Note: the PDK is modified. The flow below ran on ASAP7 with modified .lib files, in which the cells' delays, pin capacitances and power were randomly rescaled. The results are therefore not those of the original ASAP7. The other PDK files (.lef, .gds, wire RC) are unchanged.

--- src/rtl/uart_cmd_handler.sv ---
// ============================================================================
// Module   : uart_cmd_handler (+ uart_rx, uart_tx primitives)
// Brief    : Binary UART command parser loading glitch timing registers.
//            Optional register readback when UART_CMD_READBACK_EN is defined.
// Revision : 1.0 - initial release
// ============================================================================
`default_nettype none

module uart_rx #(
    parameter int CLK_FREQ  = 50_000_000,
    parameter int BAUD_RATE = 115200
) (
    input  logic       clk,
    input  logic       rst,
    input  logic       rx,
    output logic       valid,
    output logic [7:0] data
);
    localparam int CPB = CLK_FREQ / BAUD_RATE;
    localparam int CTW = $clog2(CPB + 1);

    logic [1:0]     sync;
    logic           active;
    logic [3:0]     idx;
    logic [CTW-1:0] cnt;

    always_ff @(posedge clk or posedge rst) begin
        if (rst) begin
            sync   <= 2'b11;
            active <= 1'b0;
            idx    <= 4'd0;
            cnt    <= '0;
            valid  <= 1'b0;
            data   <= 8'h00;
        end else begin
            sync  <= {sync[0], rx};
            valid <= 1'b0;
            if (!active) begin
                if (!sync[1]) begin
                    active <= 1'b1;
                    cnt    <= CTW'(CPB / 2);
                    idx    <= 4'd0;
                end
            end else if (cnt == '0) begin
                cnt <= CTW'(CPB - 1);
                idx <= idx + 4'd1;
                // idx 0 re-checks the start bit at mid-bit to reject glitches
                if (idx == 4'd0) begin
                    if (sync[1]) active <= 1'b0;
                end else if (idx <= 4'd8) begin
                    data <= {sync[1], data[7:1]};
                end else begin
                    active <= 1'b0;
                    valid  <= sync[1];
                end
            end else begin
                cnt <= cnt - CTW'(1);
            end
        end
    end
endmodule

module uart_tx #(
    parameter int CLK_FREQ  = 50_000_000,
    parameter int BAUD_RATE = 115200
) (
    input  logic       clk,
    input  logic       rst,
    input  logic       en,
    input  logic [7:0] data,
    output logic       tx,
    output logic       busy
);
    localparam int CPB = CLK_FREQ / BAUD_RATE;
    localparam int CTW = $clog2(CPB + 1);

    logic [8:0]     shreg;
    logic [3:0]     bitn;
    logic [CTW-1:0] cnt;

    always_ff @(posedge clk or posedge rst) begin
        if (rst) begin
            tx    <= 1'b1;
            busy  <= 1'b0;
            shreg <= 9'h1FF;
            bitn  <= 4'd0;
            cnt   <= '0;
        end else if (!busy) begin
            if (en) begin
                tx    <= 1'b0;
                busy  <= 1'b1;
                shreg <= {1'b1, data};
                bitn  <= 4'd9;
                cnt   <= CTW'(CPB - 1);
            end
        end else if (cnt == '0) begin
            cnt <= CTW'(CPB - 1);
            if (bitn == 4'd0) begin
                busy <= 1'b0;
            end else begin
                tx    <= shreg[0];
                shreg <= {1'b1, shreg[8:1]};
                bitn  <= bitn - 4'd1;
            end
        end else begin
            cnt <= cnt - CTW'(1);
        end
    end
endmodule

module uart_cmd_handler #(
    parameter int CLK_FREQ       = 50_000_000,
    parameter int BAUD_RATE      = 115200,
    parameter int DELAY_BYTES    = 2,
    parameter int WIDTH_BYTES    = 1,
    parameter int PULSES_BYTES   = 1,
    parameter int SPACING_BYTES  = 2,
    parameter int TIMEOUT_CYCLES = 500_000
) (
    input  logic                       clk,
    input  logic                       rst,
    input  logic                       uart_rx_i,
    output logic                       uart_tx_o,
    output logic [8*DELAY_BYTES-1:0]   delay_o,
    output logic [8*WIDTH_BYTES-1:0]   width_o,
    output logic [8*PULSES_BYTES-1:0]  num_pulses_o,
    output logic [8*SPACING_BYTES-1:0] pulse_spacing_o,
    output logic                       pulse_en,
    output logic                       busy_o
);
    localparam int MAXB_A = (DELAY_BYTES > WIDTH_BYTES) ? DELAY_BYTES : WIDTH_BYTES;
    localparam int MAXB_B = (PULSES_BYTES > SPACING_BYTES) ? PULSES_BYTES : SPACING_BYTES;
    localparam int MAXB   = (MAXB_A > MAXB_B) ? MAXB_A : MAXB_B;
    localparam int SW     = 8 * MAXB;
    localparam int CW     = $clog2(MAXB + 1);
    localparam int TW     = $clog2(TIMEOUT_CYCLES + 1);

    localparam logic [7:0] CMD_DELAY = 8'h64, CMD_WIDTH = 8'h77, CMD_PULSES = 8'h6E;
    localparam logic [7:0] CMD_SPACE = 8'h73, CMD_ARM = 8'h67;
    localparam logic [7:0] RESP_ACK  = 8'h6B, RESP_NAK = 8'h3F;

    localparam logic [2:0] S_IDLE = 3'd0, S_PAYLOAD = 3'd1, S_RESP = 3'd2, S_GAP = 3'd3;
    localparam logic [2:0] T_DELAY = 3'd0, T_WIDTH = 3'd1, T_PULSES = 3'd2, T_SPACE = 3'd3;
`ifdef UART_CMD_READBACK_EN
    localparam logic [7:0] CMD_READ = 8'h72;
    localparam logic [2:0] S_RB = 3'd4, T_RSEL = 3'd4;
`endif

    logic          rx_valid, tx_busy, tx_en;
    logic [7:0]    rx_data, tx_data, resp;
    logic [2:0]    state, state_next, target;
    logic [SW-1:0] shadow, shadow_next;
    logic [CW-1:0] byte_cnt;
    logic [TW-1:0] tmo;
    logic          sel_ok;

    uart_rx #(.CLK_FREQ(CLK_FREQ), .BAUD_RATE(BAUD_RATE)) u_rx (
        .clk(clk), .rst(rst), .rx(uart_rx_i), .valid(rx_valid), .data(rx_data)
    );

    uart_tx #(.CLK_FREQ(CLK_FREQ), .BAUD_RATE(BAUD_RATE)) u_tx (
        .clk(clk), .rst(rst), .en(tx_en), .data(tx_data), .tx(uart_tx_o), .busy(tx_busy)
    );

    assign shadow_next = (shadow << 8) | SW'(rx_data);
    assign sel_ok = (rx_data == CMD_DELAY) || (rx_data == CMD_WIDTH) ||
                    (rx_data == CMD_PULSES) || (rx_data == CMD_SPACE);

`ifdef UART_CMD_READBACK_EN
    logic [SW-1:0] rb_val;
    logic [CW-1:0] rb_cnt;
    logic          rb_active;
    logic [7:0]    rb_byte;
    assign rb_byte = 8'(rb_val >> {rb_cnt - CW'(1), 3'b000});
`endif

    always_ff @(posedge clk or posedge rst) begin
        if (rst) state <= S_IDLE;
        else     state <= state_next;
    end

    always_comb begin
        state_next = state;
        case (state)
            S_IDLE: begin
                if (rx_valid) begin
                    if (sel_ok) state_next = S_PAYLOAD;
`ifdef UART_CMD_READBACK_EN
                    else if (rx_data == CMD_READ) state_next = S_PAYLOAD;
`endif
                    else state_next = S_RESP;
                end
            end
            S_PAYLOAD: begin
                if (rx_valid) begin
                    if (byte_cnt == CW'(1)) begin
                        state_next = S_RESP;
`ifdef UART_CMD_READBACK_EN
                        if (target == T_RSEL && sel_ok) state_next = S_RB;
`endif
                    end
                end else if (tmo == TW'(1)) begin
                    state_next = S_RESP;
                end
            end
            S_RESP: if (!tx_busy) state_next = S_GAP;
`ifdef UART_CMD_READBACK_EN
            S_GAP:  state_next = rb_active ? S_RB : S_IDLE;
            S_RB:   state_next = S_RESP;
`else
            S_GAP:  state_next = S_IDLE;
`endif
            default: state_next = S_IDLE;
        endcase
    end

    always_comb begin
        busy_o = (state != S_IDLE);
    end

    always_ff @(posedge clk or posedge rst) begin
        if (rst) begin
            delay_o         <= '0;
            width_o         <= '0;
            num_pulses_o    <= '0;
            pulse_spacing_o <= '0;
            pulse_en        <= 1'b0;
            tx_en           <= 1'b0;
            tx_data         <= 8'h00;
            resp            <= 8'h00;
            target          <= T_DELAY;
            shadow          <= '0;
            byte_cnt        <= '0;
            tmo             <= '0;
`ifdef UART_CMD_READBACK_EN
            rb_val          <= '0;
            rb_cnt          <= '0;
            rb_active       <= 1'b0;
`endif
        end else begin
            pulse_en <= 1'b0;
            tx_en    <= 1'b0;
            case (state)
                S_IDLE: if (rx_valid) begin
                    shadow   <= '0;
                    tmo      <= TW'(TIMEOUT_CYCLES);
                    resp     <= (rx_data == CMD_ARM) ? RESP_ACK : RESP_NAK;
                    pulse_en <= (rx_data == CMD_ARM);
                    case (rx_data)
                        CMD_DELAY:  begin target <= T_DELAY;  byte_cnt <= CW'(DELAY_BYTES);   end
                        CMD_WIDTH:  begin target <= T_WIDTH;  byte_cnt <= CW'(WIDTH_BYTES);   end
                        CMD_PULSES: begin target <= T_PULSES; byte_cnt <= CW'(PULSES_BYTES);  end
                        CMD_SPACE:  begin target <= T_SPACE;  byte_cnt <= CW'(SPACING_BYTES); end
`ifdef UART_CMD_READBACK_EN
                        CMD_READ:   begin target <= T_RSEL;   byte_cnt <= CW'(1);             end
`endif
                        default: ;
                    endcase
                end
                S_PAYLOAD: begin
                    if (rx_valid) begin
                        shadow   <= shadow_next;
                        byte_cnt <= byte_cnt - CW'(1);
                        tmo      <= TW'(TIMEOUT_CYCLES);
                        if (byte_cnt == CW'(1)) begin
                            resp <= RESP_ACK;
                            case (target)
                                T_DELAY:  delay_o         <= shadow_next[8*DELAY_BYTES-1:0];
                                T_WIDTH:  width_o         <= shadow_next[8*WIDTH_BYTES-1:0];
                                T_PULSES: num_pulses_o    <= shadow_next[8*PULSES_BYTES-1:0];
                                T_SPACE:  pulse_spacing_o <= shadow_next[8*SPACING_BYTES-1:0];
`ifdef UART_CMD_READBACK_EN
                                T_RSEL: begin
                                    resp      <= RESP_NAK;
                                    rb_active <= sel_ok;
                                    case (rx_data)
                                        CMD_DELAY:  begin rb_val <= SW'(delay_o);         rb_cnt <= CW'(DELAY_BYTES);   end
                                        CMD_WIDTH:  begin rb_val <= SW'(width_o);         rb_cnt <= CW'(WIDTH_BYTES);   end
                                        CMD_PULSES: begin rb_val <= SW'(num_pulses_o);    rb_cnt <= CW'(PULSES_BYTES);  end
                                        CMD_SPACE:  begin rb_val <= SW'(pulse_spacing_o); rb_cnt <= CW'(SPACING_BYTES); end
                                        default: ;
                                    endcase
                                end
`endif
                                default: ;
                            endcase
                        end
                    end else if (tmo == TW'(1)) begin
                        resp <= RESP_NAK;
                    end else begin
                        tmo <= tmo - TW'(1);
                    end
                end
                S_RESP: if (!tx_busy) begin
                    tx_en   <= 1'b1;
                    tx_data <= resp;
                end
`ifdef UART_CMD_READBACK_EN
                // Emit remaining value bytes MSB first, then the trailing ACK
                S_RB: begin
                    if (rb_cnt != '0) begin
                        resp   <= rb_byte;
                        rb_cnt <= rb_cnt - CW'(1);
                    end else begin
                        resp      <= RESP_ACK;
                        rb_active <= 1'b0;
                    end
                end
`endif
                default: ;
            endcase
        end
    end
endmodule

`default_nettype wire

--- config.mk ---
export PLATFORM = asap7
export DESIGN_NAME = uart_cmd_handler
export DESIGN_NICKNAME = d
export VERILOG_FILES = /design/src/rtl/uart_cmd_handler.sv
export SDC_FILE = /design/constraint.sdc
export NUM_CORES = 1
export LEC_CHECK = 0
export ABC_AREA = 1
export BC_NLDM_LIB_FILES = /design/modified/asap7sc7p5t_AO_RVT_FF_nldm_211120.lib /design/modified/asap7sc7p5t_INVBUF_RVT_FF_nldm_220122.lib /design/modified/asap7sc7p5t_OA_RVT_FF_nldm_211120.lib /design/modified/asap7sc7p5t_SIMPLE_RVT_FF_nldm_211120.lib /design/modified/asap7sc7p5t_SEQ_RVT_FF_nldm_220123.lib
export BUFFER_PORTS_ARGS = -buffer_cell BUFx2_ASAP7_75t_R
export CORE_MARGIN = 0.5
export CORE_UTILIZATION = 30
export CORNER = BC
export DETAILED_ROUTE_END_ITERATION = 12
export PLACE_DENSITY = 0.53
export SLEW_MARGIN = 30
export SYNTH_ARGS = -nofsm -noshare
export SYNTH_HDL_FRONTEND = slang
export SYNTH_SLANG_ARGS = --single-unit
--- constraint.sdc ---
# times in ps, capacitances in fF
create_clock -name clk -period 1160 [get_ports clk]
set_input_delay 116 -clock clk [delete_from_list [all_inputs] [get_ports clk]]
set_output_delay 116 -clock clk [all_outputs]
set_load 3 [all_outputs]
--- asap7_excerpts/config.mk ---
# Some lines of asap7/config.mk
# The design's config.mk overrides what is set with ?=.
export DONT_USE_CELLS          = *x1p*_ASAP7* *xp*_ASAP7*
export DONT_USE_CELLS          += SDF* ICG*
export PLACE_DENSITY ?= 0.60
export MIN_ROUTING_LAYER       ?= M2
export MIN_CLK_ROUTING_LAYER   ?= M4
export MAX_ROUTING_LAYER       ?= M7
--- asap7_excerpts/tech.lef ---
# Some lines of asap7/lef/asap7_tech_1x_201209.lef
LAYER M1
  TYPE ROUTING ;
  DIRECTION VERTICAL ;
  PITCH 0.036 ;
  WIDTH 0.018 ;
END M1
LAYER M2
  TYPE ROUTING ;
  DIRECTION HORIZONTAL ;
  WIDTH 0.018 ;
  PITCH 0.045 0.036 ;
END M2
LAYER M3
  TYPE ROUTING ;
  DIRECTION VERTICAL ;
  PITCH 0.036 ;
  WIDTH 0.018 ;
END M3
LAYER M4
  TYPE ROUTING ;
  DIRECTION HORIZONTAL ;
  PITCH 0.048 ;
  WIDTH 0.024 ;
END M4
LAYER M5
  TYPE ROUTING ;
  DIRECTION VERTICAL ;
  PITCH 0.048 ;
  WIDTH 0.024 ;
END M5
LAYER M6
  TYPE ROUTING ;
  DIRECTION HORIZONTAL ;
  PITCH 0.064 ;
  WIDTH 0.032 ;
END M6
LAYER M7
  TYPE ROUTING ;
  DIRECTION VERTICAL ;
  PITCH 0.064 ;
  WIDTH 0.032 ;
  TYPE ROUTING ;
  DIRECTION VERTICAL ;
END M7
# Some lines of asap7/lef/asap7sc7p5t_28_R_1x_220121a.lef
SITE asap7sc7p5t
  CLASS CORE ;
  SIZE 0.054 BY 0.270 ;
END asap7sc7p5t
--- asap7_excerpts/setRC.tcl ---
# Some lines of asap7/setRC.tcl
# Resistance in kohm and capacitance in fF, per um of wire. Final timing uses extracted values instead.
set_layer_rc -layer M2 -resistance 4.62311E-02 -capacitance 1.84542E-01
set_layer_rc -layer M3 -resistance 3.63251E-02 -capacitance 1.53955E-01
set_layer_rc -layer M4 -resistance 2.03083E-02 -capacitance 1.89434E-01
set_layer_rc -layer M5 -resistance 1.93005E-02 -capacitance 1.71593E-01
set_layer_rc -layer M6 -resistance 1.18619E-02 -capacitance 1.76146E-01
set_layer_rc -layer M7 -resistance 1.25311E-02 -capacitance 1.47030E-01
set_wire_rc -signal -resistance 3.23151E-02 -capacitance 1.73323E-01
set_wire_rc -clock -resistance 5.13971E-02 -capacitance 1.44549E-01
--- asap7_excerpts/modified/cells.lib ---
/* modified .lib: these are not the original PDK's values */
/* Excerpt of the modified library that the flow read. It holds, for a selection of cell families,
   the type with the most instances after synthesis of the first run. It also covers part of the
   worst setup path after synthesis of the first run. Delay tables are given for some arcs of that
   path, cut to the rows and columns near its slews and loads. Further tables are examples, with
   their first few index points only. Units and nominal conditions, the same in each file, are given
   once. Other cells, attributes and tables are omitted. */
/* /design/modified/asap7sc7p5t_AO_RVT_FF_nldm_211120.lib (modified) */
library (asap7sc7p5t_AO_RVT_FF_nldm_211120) {
  delay_model : table_lookup;
  capacitive_load_unit (1,ff);
  leakage_power_unit : "1pW";
  time_unit : "1ps";
  voltage_unit : "1V";
  input_threshold_pct_fall : 50;
  input_threshold_pct_rise : 50;
  nom_voltage : 0.77;
  output_threshold_pct_fall : 50;
  output_threshold_pct_rise : 50;
  slew_lower_threshold_pct_fall : 10;
  slew_lower_threshold_pct_rise : 10;
  slew_upper_threshold_pct_fall : 90;
  slew_upper_threshold_pct_rise : 90;
  lu_table_template (delay_template_7x7_x1) {
    variable_1 : input_net_transition;
    variable_2 : total_output_net_capacitance;
  }
  cell (AO21x1_ASAP7_75t_R) {
    area : 0.08748;
    leakage_power () {
      value : 86.1159;
    }
    pin (Y) {
      direction : output;
      function : "(A1 * A2) + (B)";
      timing () {
        related_pin : "A1";
        timing_sense : positive_unate;
        timing_type : combinational;
        cell_rise (delay_template_7x7_x1) {
          index_1 ("5, 10");
          index_2 ("0.72, 1.44, 2.88");
          values ( \
            "17.1046, 20.2601, 25.912", \
            "18.3226, 21.4831, 27.1275" \
          );
        }
      }
    }
    pin (A1) {
      direction : input;
      capacitance : 0.576607;
    }
    pin (A2) {
      direction : input;
      capacitance : 0.589781;
    }
    pin (B) {
      direction : input;
      capacitance : 0.590051;
    }
  }
}
/* /design/modified/asap7sc7p5t_INVBUF_RVT_FF_nldm_220122.lib (modified) */
library (asap7sc7p5t_INVBUF_RVT_FF_nldm_211120) {
  lu_table_template (delay_template_7x7_x1) {
    variable_1 : input_net_transition;
    variable_2 : total_output_net_capacitance;
  }
  cell (BUFx12f_ASAP7_75t_R) {
    area : 0.26244;
    pin (Y) {
      direction : output;
      function : "A";
      timing () {
        related_pin : "A";
        timing_sense : positive_unate;
        timing_type : combinational;
        cell_rise (delay_template_7x7_x1) {
          index_1 ("20, 40");
          index_2 ("5.76, 11.52");
          values ( \
            "22.0896, 24.717", \
            "26.8636, 29.5347" \
          );
        }
      }
    }
    pin (A) {
      direction : input;
      capacitance : 3.22617;
    }
  }
  cell (BUFx2_ASAP7_75t_R) {
    area : 0.0729;
    leakage_power () {
      value : 120.03;
    }
    pin (Y) {
      direction : output;
      function : "A";
    }
    pin (A) {
      direction : input;
      capacitance : 0.715532;
    }
  }
  cell (INVx1_ASAP7_75t_R) {
    area : 0.04374;
    leakage_power () {
      value : 23.4837;
    }
    pin (Y) {
      direction : output;
      function : "!A";
      timing () {
        related_pin : "A";
        timing_sense : negative_unate;
        timing_type : combinational;
        cell_rise (delay_template_7x7_x1) {
          index_1 ("5, 10");
          index_2 ("0.72, 1.44, 2.88");
          values ( \
            "5.97175, 8.24243, 12.6888", \
            "7.67116, 10.176, 14.6023" \
          );
        }
      }
    }
    pin (A) {
      direction : input;
      capacitance : 0.724739;
    }
  }
}
/* /design/modified/asap7sc7p5t_OA_RVT_FF_nldm_211120.lib (modified) */
library (asap7sc7p5t_OA_RVT_FF_nldm_211120) {
  lu_table_template (delay_template_7x7_x1) {
    variable_1 : input_net_transition;
    variable_2 : total_output_net_capacitance;
  }
  cell (OAI21x1_ASAP7_75t_R) {
    area : 0.11664;
    leakage_power () {
      value : 123.626;
    }
    pin (Y) {
      direction : output;
      function : "(!A1 * !A2) + (!B)";
      timing () {
        related_pin : "A2";
        timing_sense : negative_unate;
        timing_type : combinational;
        cell_fall (delay_template_7x7_x1) {
          index_1 ("20, 40, 80");
          index_2 ("0.72, 1.44, 2.88");
          values ( \
            "9.11846, 11.0681, 14.569", \
            "11.0836, 13.4919, 17.6348", \
            "13.3854, 16.4786, 21.7531" \
          );
        }
      }
    }
    pin (A1) {
      direction : input;
      capacitance : 1.40031;
    }
    pin (A2) {
      direction : input;
      capacitance : 1.21918;
    }
    pin (B) {
      direction : input;
      capacitance : 1.55815;
    }
  }
}
/* /design/modified/asap7sc7p5t_SIMPLE_RVT_FF_nldm_211120.lib (modified) */
library (asap7sc7p5t_SIMPLE_RVT_FF_nldm_250407) {
  lu_table_template (delay_template_7x7) {
    variable_1 : input_net_transition;
    variable_2 : total_output_net_capacitance;
  }
  power_lut_template (power_template_7x7) {
    variable_1 : input_transition_time;
    variable_2 : total_output_net_capacitance;
  }
  cell (AND3x1_ASAP7_75t_R) {
    area : 0.08748;
    cell_leakage_power : 92.8545;
    leakage_power () {
      value : 92.8545;
    }
    pin (Y) {
      direction : output;
      function : "(A * B * C)";
      timing () {
        related_pin : "A";
        timing_sense : positive_unate;
        timing_type : combinational;
        cell_rise (delay_template_7x7) {
          index_1 ("5, 10, 20");
          index_2 ("0.72, 1.44, 2.88");
          values ( \
            "19.562, 22.7413, 28.1702", \
            "21.1215, 24.2831, 29.7036", \
            "24.2129, 27.3911, 32.8286" \
          );
        }
      }
    }
    pin (A) {
      direction : input;
      capacitance : 0.56839;
    }
    pin (B) {
      direction : input;
      capacitance : 0.532829;
    }
    pin (C) {
      direction : input;
      capacitance : 0.561513;
    }
  }
  cell (NAND2x1_ASAP7_75t_R) {
    area : 0.08748;
    cell_leakage_power : 83.246;
    leakage_power () {
      value : 83.246;
    }
    pin (Y) {
      direction : output;
      function : "(!A) + (!B)";
      internal_power () {
        related_pin : "B";
        rise_power (power_template_7x7) {
          index_1 ("5, 10, 20");
          index_2 ("0.72, 1.44");
          values ( \
            "0.253812, 0.277499", \
            "0.231492, 0.252042", \
            "0.223601, 0.235895" \
          );
        }
      }
    }
    pin (A) {
      direction : input;
      capacitance : 1.07898;
    }
    pin (B) {
      direction : input;
      capacitance : 1.08055;
    }
  }
  cell (NAND2x2_ASAP7_75t_R) {
    area : 0.1458;
    pin (Y) {
      direction : output;
      function : "(!A) + (!B)";
      timing () {
        related_pin : "A";
        timing_sense : negative_unate;
        timing_type : combinational;
        cell_rise (delay_template_7x7) {
          index_1 ("20, 40, 80");
          index_2 ("2.88, 5.76");
          values ( \
            "14.8014, 18.9546", \
            "19.6972, 25.1129", \
            "26.8153, 33.9348" \
          );
        }
      }
    }
    pin (A) {
      direction : input;
      capacitance : 2.09909;
    }
    pin (B) {
      direction : input;
      capacitance : 2.22176;
    }
  }
  cell (NOR2x1_ASAP7_75t_R) {
    area : 0.08748;
    cell_leakage_power : 50.4602;
    leakage_power () {
      value : 50.4602;
    }
    pin (Y) {
      direction : output;
      function : "(!A * !B)";
      internal_power () {
        related_pin : "B";
        rise_power (power_template_7x7) {
          index_1 ("5, 10");
          index_2 ("0.72, 1.44");
          values ( \
            "0.419599, 0.429296", \
            "0.408818, 0.41686" \
          );
        }
      }
    }
    pin (A) {
      direction : input;
      capacitance : 1.31822;
    }
    pin (B) {
      direction : input;
      capacitance : 1.33607;
    }
  }
  cell (NOR2x2_ASAP7_75t_R) {
    area : 0.1458;
    pin (Y) {
      direction : output;
      function : "(!A * !B)";
      timing () {
        related_pin : "A";
        timing_sense : negative_unate;
        timing_type : combinational;
        cell_fall (delay_template_7x7) {
          index_1 ("10, 20, 40");
          index_2 ("1.44, 2.88, 5.76");
          values ( \
            "7.85539, 9.54598, 12.7848", \
            "9.96551, 12.1086, 15.7057", \
            "12.8131, 15.6319, 20.2993" \
          );
        }
      }
      timing () {
        related_pin : "B";
        timing_sense : negative_unate;
        timing_type : combinational;
        cell_fall (delay_template_7x7) {
          index_1 ("20, 40, 80");
          index_2 ("1.44, 2.88, 5.76");
          values ( \
            "8.30954, 10.7443, 14.6445", \
            "10.4596, 13.6246, 18.7236", \
            "13.3198, 17.4775, 24.2014" \
          );
        }
      }
    }
    pin (A) {
      direction : input;
      capacitance : 2.55106;
    }
    pin (B) {
      direction : input;
      capacitance : 2.69416;
    }
  }
  cell (OR2x2_ASAP7_75t_R) {
    area : 0.08748;
    cell_leakage_power : 154.859;
    leakage_power () {
      value : 154.859;
    }
    pin (Y) {
      direction : output;
      function : "(A) + (B)";
      timing () {
        related_pin : "A";
        timing_sense : positive_unate;
        timing_type : combinational;
        cell_rise (delay_template_7x7) {
          index_1 ("5, 10");
          index_2 ("1.44, 2.88");
          values ( \
            "16.2834, 18.9685", \
            "18.0626, 20.7407" \
          );
        }
      }
    }
    pin (A) {
      direction : input;
      capacitance : 0.729131;
    }
    pin (B) {
      direction : input;
      capacitance : 0.726493;
    }
  }
  cell (TIEHIx1_ASAP7_75t_R) {
    area : 0.04374;
    cell_leakage_power : 0.769713;
    leakage_power () {
      value : 0.769713;
    }
    pin (H) {
      direction : output;
      function : "1";
    }
  }
  cell (XOR2x2_ASAP7_75t_R) {
    area : 0.16038;
    cell_leakage_power : 223.962;
    leakage_power () {
      value : 223.962;
    }
    pin (Y) {
      direction : output;
      function : "(A * !B) + (!A * B)";
      timing () {
        related_pin : "A";
        timing_sense : non_unate;
        timing_type : combinational;
        cell_rise (delay_template_7x7) {
          index_1 ("5, 10, 20");
          index_2 ("1.44, 2.88, 5.76");
          values ( \
            "33.5634, 37.3197, 43.7141", \
            "35.6954, 39.4577, 45.8508", \
            "39.4032, 43.1687, 49.5658" \
          );
        }
      }
    }
    pin (A) {
      direction : input;
      capacitance : 1.10537;
    }
    pin (B) {
      direction : input;
      capacitance : 1.20073;
    }
  }
}
/* /design/modified/asap7sc7p5t_SEQ_RVT_FF_nldm_220123.lib (modified) */
library (asap7sc7p5t_SEQ_RVT_FF_nldm_220123) {
  lu_table_template (delay_template_7x7) {
    variable_1 : input_net_transition;
    variable_2 : total_output_net_capacitance;
  }
  power_lut_template (passive_power_template_7x1) {
    variable_1 : input_transition_time;
  }
  cell (DFFASRHQNx1_ASAP7_75t_R) {
    area : 0.37908;
    leakage_power () {
      value : 183.044;
    }
    pin (QN) {
      direction : output;
      function : "IQN";
      timing () {
        related_pin : "CLK";
        timing_sense : non_unate;
        timing_type : rising_edge;
        cell_fall (delay_template_7x7) {
          index_1 ("5, 10, 20");
          index_2 ("2.88, 5.76");
          values ( \
            "59.8484, 72.1791", \
            "61.817, 74.1439", \
            "65.4068, 77.7344" \
          );
        }
      }
    }
    pin (CLK) {
      direction : input;
      capacitance : 0.608814;
      internal_power () {
        when : "(!D * !RESETN * !SETN * !QN)";
        rise_power (passive_power_template_7x1) {
          index_1 ("5, 10");
          values ( \
            "0.337845, 0.332957" \
          );
        }
      }
    }
    pin (D) {
      direction : input;
      capacitance : 0.754349;
    }
    pin (RESETN) {
      direction : input;
      capacitance : 0.97152;
    }
    pin (SETN) {
      direction : input;
      capacitance : 1.409;
    }
    ff (IQN,IQNN) {
      clear : "!SETN";
      clocked_on : "CLK";
      next_state : "!D";
      preset : "!RESETN";
    }
  }
}
Results with the modified .lib:
After elaboration in Yosys (flattened, before gate mapping)

Cells that the tools add are included.

Add/sub/neg operators: 6
Magnitude comparators: 1
Equal/unequal tests: 23
Muxes and demuxes: 63
Bitwise logic cells: 3
Reductions and logical operators: 29

Operator list:

| cell                    | number |
|---|---|
| $mux W9                 | 10 |
| $mux W19                | 3 |
| $mux W8                 | 6 |
| $eq A8 B7 Y1 const B    | 5 |
| $pmux W19 S2            | 1 |
| $pmux W8 S2             | 2 |
| $reduce_and A4 Y1       | 8 |
| $mux W4                 | 7 |
| $mux W1                 | 21 |
| $eq A19 B1 Y1 const B   | 1 |
| $sub A19 B1 Y19 const B | 1 |
| $logic_not A9 Y1        | 2 |
| $sub A9 B1 Y9 const B   | 2 |
| $or A16 B8 Y16          | 1 |
| $mux W3                 | 5 |
| $pmux W3 S4             | 1 |
| $reduce_and A3 Y1       | 4 |
| $ne A2 B2 Y1 const B    | 5 |
| $eq A3 B2 Y1 const B    | 3 |
| $pmux W3 S3             | 1 |
| $logic_not A4 Y1        | 2 |
| $pmux W2 S2             | 2 |
| $mux W7                 | 1 |
| $eq A3 B1 Y1 const B    | 2 |
| other kinds (17)        | 29 |

Register bits after elaboration: 150
Bits of input ports: 3
Output and inout port bits: 51
Logic and storage cells: 149

Depth between registers and ports, before layout

Gate-level depths: netlist of the first run.

Word-level depth: 7
Mapped depth: 11
Gate-level depth less buffers: 9

Cells and area by module

A second synthesis of the first run with hierarchy kept.

Cell total of the unflattened synthesis: 779
Area total of the unflattened synthesis: 111.727 um^2

By module, submodules not included:

| module           | times used | cells an instance | area each (um^2) | sequential area each (um^2) |
|---|---|---|---|---|
| uart_cmd_handler | 1          | 481               | 67.928           | 33.738 |
| uart_tx          | 1          | 161               | 22.074           | 8.719 |
| uart_rx          | 1          | 137               | 21.724           | 9.477 |

Worst setup path before layout of the first run

No wires, ideal clock.

Path type: flip-flop to flip-flop
Start point: reg u_tx.cnt[0]
End point: reg u_tx.shreg[0]
Library setup time: 19.2 ps
Arrival time: 252.7 ps
Required time: 1140.8 ps
Path slack: 888.1 ps
Stages on the path, launching flop included: 12
Path buffers: 2
Period minus slack after synthesis: 271.9 ps
Cell sequence: DFFASRHQNx1 -> NAND2x2 -> NOR2x2 -> NAND2x2 -> NOR2x2 -> NAND2x2 -> OAI21x1 -> BUFx6f -> NAND2x2 -> BUFx12f -> NAND2x1 -> NAND2x2

Word-level cells in the longest chain between the ends: 3

RTL lines:

| element                            | RTL line | RTL |
|---|---|---|
| start: declaration                 | 79       | `logic [CTW-1:0] cnt;` |
| start signal: assignment           | 94       | `cnt <= CTW'(CPB - 1);` |
| start signal: assignment           | 97       | `cnt <= CTW'(CPB - 1);` |
| start signal: assignment           | 106      | `cnt <= cnt - CTW'(1);` |
| $logic_not A9 Y1                   | 96       | `end else if (cnt == '0) begin` |
| $ne A2 B2 Y1 (no source line)      | -        |  |
| $reduce_and A3 Y1 (no source line) | -        |  |
| end signal: assignment             | 92       | `shreg <= {1'b1, data};` |
| end signal: assignment             | 102      | `shreg <= {1'b1, shreg[8:1]};` |
| end: declaration                   | 77       | `logic [8:0] shreg;` |

No other way between the ends.
A chain may end at the register's enable or synchronous reset.

Worst setup path in the final report of the first run

Start point: reg state[0]
End point: out busy_o

Word-level cells in the longest chain between the ends: 1

RTL lines:

| element                  | RTL line | RTL |
|---|---|---|
| start: declaration       | 151      | `logic [2:0] state, state_next, target;` |
| start signal: assignment | 179      | `else state <= state_next;` |
| $reduce_bool A3 Y1       | 218      | `busy_o = (state != S_IDLE);` |
| end: declaration         | 129      | `output logic busy_o` |

No other way between the ends.

Cells and area after synthesis of the first run, for the excerpt's cell types

Cells by type:

| cell                          | number | total area (um^2) |
|---|---|---|
| DFFASRHQNx1                   | 137    | 51.934 |
| NAND2x1                       | 127    | 11.110 |
| INVx1                         | 118    | 5.161 |
| NOR2x1                        | 109    | 9.535 |
| AO21x1                        | 69     | 6.036 |
| OAI21x1                       | 47     | 5.482 |
| XOR2x2                        | 18     | 2.887 |
| NAND2x2                       | 12     | 1.750 |
| BUFx2                         | 11     | 0.802 |
| AND3x1                        | 9      | 0.787 |
| NOR2x2                        | 7      | 1.021 |
| OR2x2                         | 5      | 0.437 |
| BUFx12f                       | 1      | 0.262 |
| TIEHIx1                       | 1      | 0.044 |
| types not in the excerpt (16) | 89     | 12.043 |
| all cells                     | 760    | 109.292 |

Worst setup path after synthesis of the first run, arc by arc

No wires, ideal clock.

Path type: flip-flop to flip-flop
Clock arrival at the launching flip-flop: 0.0 ps

Arcs:

| cell        | timing arc | transitions | input slew (ps) | fanout | load (fF) | cell delay (ps) |
|---|---|---|---|---|---|---|
| DFFASRHQNx1 | CLK->QN    | rise->fall  | 0.0             | 4      | 5.03      | 67.1 |
| NAND2x2     | A->Y       | fall->rise  | 47.4            | 3      | 4.18      | 23.6 |
| NOR2x2      | A->Y       | rise->fall  | 26.7            | 4      | 5.08      | 16.3 |
| NAND2x2     | B->Y       | fall->rise  | 19.3            | 3      | 4.93      | 16.1 |
| NOR2x2      | B->Y       | rise->fall  | 21.5            | 2      | 3.61      | 12.0 |
| NAND2x2     | B->Y       | fall->rise  | 17.3            | 3      | 2.93      | 12.4 |
| OAI21x1     | A2->Y      | rise->fall  | 21.8            | 1      | 1.65      | 11.8 |
| BUFx6f      | A->Y       | fall->fall  | 15.9            | 10     | 14.94     | 29.4 |
| NAND2x2     | B->Y       | fall->rise  | 22.7            | 4      | 6.46      | 19.3 |
| BUFx12f     | A->Y       | rise->rise  | 26.6            | 10     | 10.72     | 26.0 |
| NAND2x1     | B->Y       | rise->fall  | 14.6            | 1      | 2.22      | 10.9 |
| NAND2x2     | B->Y       | fall->rise  | 14.7            | 1      | 0.75      | 7.9 |

Arrival time: 252.7 ps
Required time: 1140.8 ps
Path slack: 888.1 ps

Results with the modified .lib:
==> results of run 1 <==
[cells by family after synthesis]
group / after synthesis
AND/OR/NAND/NOR: 302
flip-flops: 137
AO/OA/AOI/OAI: 150
other: 1
buffers and inverters: 151
XOR/XNOR: 19
[worst min path at each step]
stage | startpoint | end | slack (ps) | cells after the start
floorplan | u_rx.sync[0] | u_rx.sync[1] | 40 | 1
detailed placement | u_rx.sync[0] | u_rx.sync[1] | 41 | 1
global route | uart_rx_i | u_rx.sync[0] | 7 | 1
CTS | uart_rx_i | u_rx.sync[0] | 10 | 1
finish | uart_rx_i | u_rx.sync[0] | 15 | 1
global placement | u_rx.sync[0] | u_rx.sync[1] | 41 | 1
[through the flow]
stage          total power [W]  utilization  hold WS [ps]
4_1_cts               0.000292        0.352          10.2
2_1_floorplan         0.000111            -          40.4
3_5_place_dp          0.000112        0.336          41.1
3_3_place_gp          0.000112        0.335          41.3
5_1_grt               0.000298        0.352          7.18
6_report              0.000289        0.352          14.7
[layer usage]
layer / vias to the layer above / wire length, µm / track usage
M1: 2579 / - / -
M2: 3668 / 788 / 0.134
M3: 174 / 886 / 0.110
M4: 46 / 77 / 0.0176
M5: 0 / 44 / 0.0167
M6: 0 / 0 / 0
M7: - / 0 / 0
[cell type report]
type / instances / area (µm²)
Clock buffer: 26 / 5.28
Clock inverter: 6 / 0.569
Fill cell: 1781 / 233
Inverter: 122 / 5.53
Multi-Input combinational cell: 471 / 48.8
Sequential cell: 137 / 51.9
Tap cell: 140 / 4.08
Tie cell: 137 / 5.99
Timing Repair Buffer: 56 / 4.30
[placed cells by master (no fill, tap or decap), types with 6 or more instances in the layout]
| cell type | n |
|---|---|
| AND3x1_ASAP7_75t_R | 9 |
| AO21x1_ASAP7_75t_R | 69 |
| BUFx10_ASAP7_75t_R | 16 |
| BUFx2_ASAP7_75t_R | 54 |
| DFFASRHQNx1_ASAP7_75t_R | 137 |
| INVx1_ASAP7_75t_R | 117 |
| NAND2x1_ASAP7_75t_R | 127 |
| NAND2x2_ASAP7_75t_R | 12 |
| NAND3x1_ASAP7_75t_R | 25 |
| NOR2x1_ASAP7_75t_R | 109 |
| NOR2x2_ASAP7_75t_R | 7 |
| NOR3x1_ASAP7_75t_R | 6 |
| OA21x2_ASAP7_75t_R | 6 |
| OAI21x1_ASAP7_75t_R | 47 |
| OAI22x1_ASAP7_75t_R | 20 |
| TIEHIx1_ASAP7_75t_R | 137 |
| XOR2x2_ASAP7_75t_R | 18 |
[sequential cells by signal, summed over array words and instances, names as in the netlist, 3 cells and up]
signal           cells
tmo                 19
u_tx.shreg           8
u_rx.data            8
delay_o             16
u_rx.cnt             9
pulse_spacing_o     16
u_rx.idx             4
tx_data              3
shadow               8
width_o              8
u_tx.bitn            4
resp                 3
u_tx.cnt             9
num_pulses_o         8
[power breakdown]
part / internal (W) / switching (W) / leakage [nW]
sequential: 0.0000987 / 0.0000000692 / 13.2
combinational: 0.000000304 / 0.00000943 / 50.2
clock: 0.0000917 / 0.0000885 / 7.25
total: 0.000191 / 0.0000980 / 70.7
[worst reg2reg max path, delay by kind of cell (launching register included)]
kind,cells,stage delay (ps)
simple gates,4,123
compound gates,1,90
buf+inv,1,34
flops,1,105
==> summary.md, run 1 <==
Setup repair after global routing left no endpoint under its margin. The average instance in the mapped netlist occupies 0.144 µm². The number of pins with negative max-slew slack in the final report was 0. The worst hold path belongs to the class in -> reg. The number of DRC violations after detailed-routing iteration 0 is 135. By area the synthesized netlist is led by DFFASRHQNx1_ASAP7_75t_R (48%), NAND2x1_ASAP7_75t_R (10%), NOR2x1_ASAP7_75t_R (8.7%), AO21x1_ASAP7_75t_R (5.5%), OAI21x1_ASAP7_75t_R (5.0%).

The total number of placement rows was 70. The worst setup path is launched from a flip-flop. The run finished with clean final reports. The worst reg-to-reg path cell count was 6. In this run the remaining antenna-violating nets after routing total 0. The tools report the number of placed I/O pins as 54.

The share of final-layout standard cells stronger than drive strength 1 came out at 0.152. Following the worst setup path forward leads to its endpoint at busy_o. The logs give 403 µm² for the die area and 6,046 for the via count of the first global-routing pass. The share of synthesized cell area in full adder, half adder and majority cells was 0. The area fraction of the dominant cell type after synthesis works out to 0.475. For the count of endpoints failing hold in the final timing report, the log shows 0.

After detailed routing, the average wire length per cell comes to 1.64 µm. For the H-tree depth reported by CTS, the log shows 4. The number of synthesis warnings is 1, and the setup slack after placement is 795 ps.

The leakage power is 70.7 nW. Counting distinct cell types in the post-synthesis netlist gives 30. For the worst setup path, the data required time is 1044 ps. After synthesis, the largest family of logic cells by area is simple AND/OR/NAND/NOR gates. The tree built by TritonCTS fans out to 137 sinks. The normalized max-slew margin is 0.373.

Among all stages on the critical path, the largest delay is contributed by DFFASRHQNx1_ASAP7_75t_R. The first-pass GRT wire length came out at 2.96 mm. The transition at the pin with the smallest max-transition slack is 201 ps. The number of instances in the synthesized netlist was 760; the async set-or-reset flop fraction in the synthesized netlist was 1.00. After detailed placement, the total cell area comes to 121 µm². Input and output buffers added on the ports amount to 53. The worst register-to-register path ends at u_tx.shreg[3]. Synthesis inferred 137 register bits. Counting buffers and inverters, the worst setup path is 2 cells deep. The final weighted congestion in routability-driven placement is 0.531. CTS placed an instance of BUFx4_ASAP7_75t_R at the clock tree root. For this run, the slowest stage of the critical path takes 84 ps. The maximum number of buffers from clock root to sink is 2, and the detailed placer's ending HPWL is 1.23 mm. The commonest cells after synthesis are DFFASRHQNx1_ASAP7_75t_R (137), NAND2x1_ASAP7_75t_R (127), INVx1_ASAP7_75t_R (118).

In this run the register-to-register setup slack is 789 ps. The area share of xor/xnor cells in the synthesized design was 0.0279. Commonest register cell after synthesis: DFFASRHQNx1_ASAP7_75t_R. The number of hold buffers added after CTS was 0. The count of buffer and inverter cells on the critical path was 1; the area fraction in compound gates after synthesis was 0.146. Measured along the y axis, the die boundary spans 20.1 µm. The cell count after placement is 1,063. The count of final setup violators came out at 0. The top achievable clock speed was 2630 MHz; the starting density of the core was 0.304. After layout, the minimum clock period comes to 380 ps. The critical path is of the reg -> out type. The final cycle utilization of the critical path came out at 0.327. The worst setup path is captured at an output pin. Entering global routing, the biggest net connects 83 pins. The tools report the start point of the critical path as state[0]. The share of synthesized area occupied by flip-flops and latches is 0.475.

The total routing resource utilization after global routing is 0.0567, and the worst clock skew is 6.92 ps. For the final non-filler cell total, the log shows 1,095. Fraction of the mapped netlist area in simple logic gates: 0.273. The most common cell in the synthesized netlist is DFFASRHQNx1_ASAP7_75t_R.

In the final design database the tool counted 945 nets. The maximum VDD drop is 1.05 mV, and the placeable core region is 359 µm². STA puts the critical path data arrival time at 264 ps. Compared with the post-synthesis result, the final layout area differs by 15.8%.

The logs give 0 ps for the setup TNS after final layout and 109 µm² for the combined area of all synthesized cells. TritonCTS built the clock tree. The total of cells resized after clock tree synthesis is 0, and the clock-pin slew on the worst setup and hold paths is 20 ps. The number of antenna diodes in the final layout is 0. Library cell with the largest summed area after synthesis: DFFASRHQNx1_ASAP7_75t_R. The run gives 17 as the number of buffers created by CTS.

The final route contains 6,467 vias. After detailed routing, the number of remaining DRC violations is 0. The logs give 100 ps for the clock latency on the worst-skew pair and 3 for the number of iterations in the first detailed-routing pass.

The startpoint identified for the worst register-to-register timing path is u_tx.busy. Cell family with the largest share of critical-path delay: flip-flops. Once routing completed, OpenROAD measured the worst setup slack at 780 ps. Along the worst path, the maximum fanout reaches 7.

The power density normalized to cell area was 2280 nW/µm². The number of buffers added for setup after CTS is 0, and the via density per instance is 5.91. The run gives 0 as the global-route congestion overflow total. The tool flagged a number of max-cap violations equal to 0. The critical path goes through NAND2x1 -> BUFx2. The die is 20.1 µm wide. Summing all non-filler instances in the final layout gives an area of 127 µm². The final layout contains routed wiring with a total length of 1.80 mm.
Note: power is estimated with default switching activity, not from simulation.
==> inputs of run 2 (changes only) <==
- ABC_AREA: 1 -> 0
- PLACE_DENSITY: 0.53 -> 0.54
- clock period: 1160 -> 390 ps (I/O delays scaled with it)
Results with the modified .lib:
==> summary.md, run 2 <==
For this run, the top clock speed supported by timing is 2910 MHz. The share of final-layout standard cells stronger than drive strength 1 came out at 0.269 (was 0.152). Worst setup path category: reg -> reg (was reg -> out).

The count of buffer and inverter cells on the critical path works out to 1 (unchanged). The vertical die dimension came out at 19.2 µm (was 20.1 µm). For the total length of routed M3 wires, the log shows 853 µm (was 886 µm).

Largest registers in the final layout: tmo x19, delay_o x16, pulse_spacing_o x16 (unchanged). Series of cell instances along the critical path: AND3x1 -> AND5x1 -> AO21x1 -> INVx1 -> OR3x1 -> OAI21x1 (was NAND2x1 -> BUFx2). The worst clock skew came out at 11.7 ps (was 6.92 ps). The total number of vias was 6,483 (was 6,467); the normalized max-slew margin was 0.562 (was 0.373). The global-route congestion overflow total was 0 (unchanged). Highest metal layer with signal wires: M5 (unchanged).

The register with the most flip-flops was tmo (unchanged). For the setup TNS after final layout, the log shows 0 ps (unchanged). The run gives 0.524 (was 0.475) as the share of synthesized area occupied by flip-flops and latches. The clock-pin slew on the worst setup and hold paths is 20 ps (about the same). The tools report the number of DRC violations after detailed-routing iteration 0 as 159 (was 135).

The M4 wire length is 88 µm (was 77 µm), and the share of synthesized cell area in full adder, half adder and majority cells is 0 (unchanged). The net switching power was 0.000304 W (was 0.0000980 W). The worst reg-to-reg path cell count came out at 6 (unchanged). The worst stage delay on the critical path works out to 72 ps (was 84 ps).

The count of nets left with antenna violations after detail routing is 0 (unchanged). Most common cell in the synthesized netlist: DFFASRHQNx1_ASAP7_75t_R (unchanged). The per-cell routed wire length works out to 1.77 µm (was 1.64 µm).

Synth top cells by count: DFFASRHQNx1_ASAP7_75t_R (137), INVx1_ASAP7_75t_R (105), NAND2x1_ASAP7_75t_R (84) (was DFFASRHQNx1_ASAP7_75t_R (137), NAND2x1_ASAP7_75t_R (127), INVx1_ASAP7_75t_R (118)). The tools report the root buffer selected by CTS as BUFx4_ASAP7_75t_R (unchanged). The cell family with the largest share of critical-path delay is simple AND/OR/NAND/NOR gates (was flip-flops). The portion of total power attributed to combinational logic is 0.040 (was 0.034), and the placeable core region is 328 µm² (was 359 µm²).

Wire length on M2: 808 µm (was 788 µm). The run gives 4.06 mV (was 1.05 mV) as the maximum VDD drop. The layout net count was 865 (was 945); the starting density of the core was 0.302 (was 0.304). The via density per instance was 6.43 (was 5.91). The die area is 368 µm² (was 403 µm²), and the number of buffers created by CTS is 17 (unchanged). Dominant combinational cell family by area after synthesis: compound AO/OA/AOI/OAI gates (was simple AND/OR/NAND/NOR gates).

For the final cell utilization of the core, the log shows 0.362 (was 0.352). The kind of path behind the tightest hold check was in -> reg (unchanged). The floorplan die width is 19.2 µm (was 20.1 µm), and the post-layout worst setup margin is 46.1 ps (was 780 ps).

The H-tree depth reported by CTS is 4 (unchanged). The total of cells resized after clock tree synthesis is 0 (unchanged). The capturing element type of the critical path was a flip-flop (was an output pin).

The flow ran to the end, and the final reports show no timing, DRC or antenna violations. The number of remaining DRC errors was 0 (unchanged). The library cell with the largest summed area after synthesis was DFFASRHQNx1_ASAP7_75t_R (unchanged). The tools report the number of clock sinks as 137 (unchanged). Number of pins with negative max-slew slack in the final report: 0 (unchanged). The total wirelength of the detailed-routed design is 1.78 mm (was 1.80 mm). TritonCTS built the clock tree. Main area contributors after synthesis: DFFASRHQNx1_ASAP7_75t_R (52%), OA21x2_ASAP7_75t_R (7.5%), NAND2x1_ASAP7_75t_R (7.4%), INVx1_ASAP7_75t_R (4.6%), AO21x1_ASAP7_75t_R (3.0%) (was DFFASRHQNx1_ASAP7_75t_R (48%), NAND2x1_ASAP7_75t_R (10%), NOR2x1_ASAP7_75t_R (8.7%), AO21x1_ASAP7_75t_R (5.5%), OAI21x1_ASAP7_75t_R (5.0%)). The top fanout value on the critical path was 13 (was 7); the number of iterations in the first detailed-routing pass was 3 (unchanged). For the final weighted congestion in routability-driven placement, the log shows 0.541 (was 0.531).

The combined area of all synthesized cells was 99.2 µm² (was 109 µm²); the fraction of the mapped netlist area in simple logic gates was 0.189 (was 0.273). The depth of the worst hold-timing path is 5 (was 1). The commonest register cell after synthesis was DFFASRHQNx1_ASAP7_75t_R (unchanged). Flip-flop count of the largest register, all copies and words added: 19 (unchanged). The number of I/O port buffers works out to 53 (unchanged).

The tools report the first-pass GRT wire length as 2.90 mm (was 2.96 mm). The area fraction in compound gates after synthesis was 0.197 (was 0.146); the switching share of power was 0.359 (was 0.339). For the required arrival time at the worst endpoint, the log shows 471 ps (was 1044 ps). Commonest cells after routing, fill and taps aside: DFFASRHQNx1_ASAP7_75t_R (137), TIEHIx1_ASAP7_75t_R (137), INVx1_ASAP7_75t_R (104) (was DFFASRHQNx1_ASAP7_75t_R (137), TIEHIx1_ASAP7_75t_R (137), NAND2x1_ASAP7_75t_R (127)). The sequential cell fraction of total power came out at 0.346 (was 0.342). The diode insertion count for antenna repair is 0 (unchanged).

The transition at the pin with the smallest max-transition slack was 140 ps (was 201 ps); the data arrival time of the worst path was 425 ps (was 264 ps). The run gives 1.21 mm (was 1.23 mm) as the detailed placer's ending HPWL. Setup repair after global routing left no endpoint under its margin. The setup slack after placement was 57.3 ps (was 795 ps); the number of instances in the synthesized netlist was 666 (was 760). Maximum number of buffers from clock root to sink: 2 (unchanged). The critical path's slowest cell is DFFASRHQNx1_ASAP7_75t_R (unchanged).

The count of endpoints failing hold in the final timing report was 0 (unchanged); the part of the power in the clock network was 0.614 (was 0.624). The total number of placement rows is 67 (was 70). Final cycle utilization of the critical path: 0.882.

The pin count of the biggest net entering global routing came out at 72 (was 83). The number of maximum-capacitance violations came out at 0 (unchanged). The tools report the via count of the first global-routing pass as 5,766 (was 6,046). The number of buffers added for setup after CTS is 0 (unchanged), and the internal power is 0.000544 W (was 0.000191 W). The layout-stage area growth over the synthesis result is 19.7% (was 15.8%), and the number of placed I/O pins is 54 (unchanged). The async set-or-reset flop fraction in the synthesized netlist is 1.00 (unchanged), and the number of synthesis warnings is 1 (unchanged).

The unique cell type count in the Yosys netlist came out at 39 (was 30). The startpoint class of the critical path is a flip-flop (unchanged). The power density normalized to cell area came out at 7140 nW/µm² (was 2280 nW/µm²). The area fraction of the dominant cell type after synthesis was 0.524 (was 0.475); the minimum period implied by the final worst setup slack was 344 ps. The clock latency on the worst-skew pair is 103 ps (was 100 ps). For the total routing resource utilization after global routing, the log shows 0.0615 (was 0.0567). The leakage power was 77.2 nW (was 70.7 nW); the flip-flop and latch count after synthesis was 137 (unchanged).

The tools report the count of final setup violators as 0 (unchanged). The area share of xor/xnor cells in the synthesized design works out to 0.0179 (was 0.0279). The total stage count of the critical path is 6 (was 2). The average cell area after synthesis came out at 0.149 µm² (was 0.144 µm²).
run 2: changes by cell type in the layout (fill, tap and decap cells not counted), sizes merged, moves of 24 or more:
cell / change
NOR2: -101
OAI21: -25
OA21: +67
OR3: +25
NAND3: -24
NAND2: -54
AO21: -35
run 2: per-stage QoR:
step                cells  hold slack, ps  cell area [µm²]  total power [W]
detailed placement    967            41.2              111         0.000333
floorplan             802            26.2              105         0.000329
finish               1008            12.5              119         0.000848
CTS                  1004            7.37              118         0.000855
global placement      967            40.7              111         0.000333
global route         1008            8.74              119         0.000877
run 2: area by class of cell:
cell class / instances / area, µm²
clock buffers: 22 / 4.64
fillers: 1592 / 209
flip-flops and latches: 137 / 51.9
tie cells: 137 / 5.99
multi-input cells: 391 / 40.1
inverters: 106 / 4.69
well taps: 134 / 3.91
repair buffers: 72 / 6.23
clock inverters: 9 / 1.33
run 2: kinds of logic (layout without fill, tap and decap cells):
logic type             Yosys count  in the layout
other                            1            137
buffers and inverters          137            209
AO/OA/AOI/OAI                  181            181
XOR/XNOR                        11             11
flip-flops                     137            137
AND/OR/NAND/NOR                199            199
run 2: per-layer routing:
metal	up-vias	GRT usage
M1	2455	-
M2	3782	0.152
M3	205	0.117
M4	41	0.0183
M5	0	0.0152
M6	0	0
M7	-	0
run 2: worst min-delay path, stage by stage:
cell,delay (ps)
BUFx2_ASAP7_75t_R,15
BUFx2_ASAP7_75t_R,18
BUFx2_ASAP7_75t_R,18
BUFx2_ASAP7_75t_R,18
BUFx2_ASAP7_75t_R,18
run 2: power groups by stage:
stage	Combinational (W)	Sequential (W)	Clock, W
global route	0.0000362	0.000294	0.000547
finish	0.0000336	0.000294	0.000521
detailed placement	0.0000294	0.000304	0
floorplan	0.0000252	0.000304	0
CTS	0.0000305	0.000294	0.000531
global placement	0.0000294	0.000304	0
run 2: what timing repair did:
item / CTS / global route
hold buffers: 6 / 2
setup endpoints to repair: 0 / 0
hold endpoints to repair: 59 / 11
run 2: path summary, 6_finish.rpt:
kind / from / endpoint / slack (ps)
max in group asynchronous: rst / target[1] / 181
min in group asynchronous: rst / u_tx.bitn[0] / 15
hold reg to reg: u_rx.sync[0] / u_rx.sync[1] / 36
setup reg to reg: u_tx.cnt[0] / u_tx.tx / 46
hold / removal: uart_rx_i / u_rx.sync[0] / 13
setup / recovery: u_tx.cnt[0] / u_tx.tx / 46
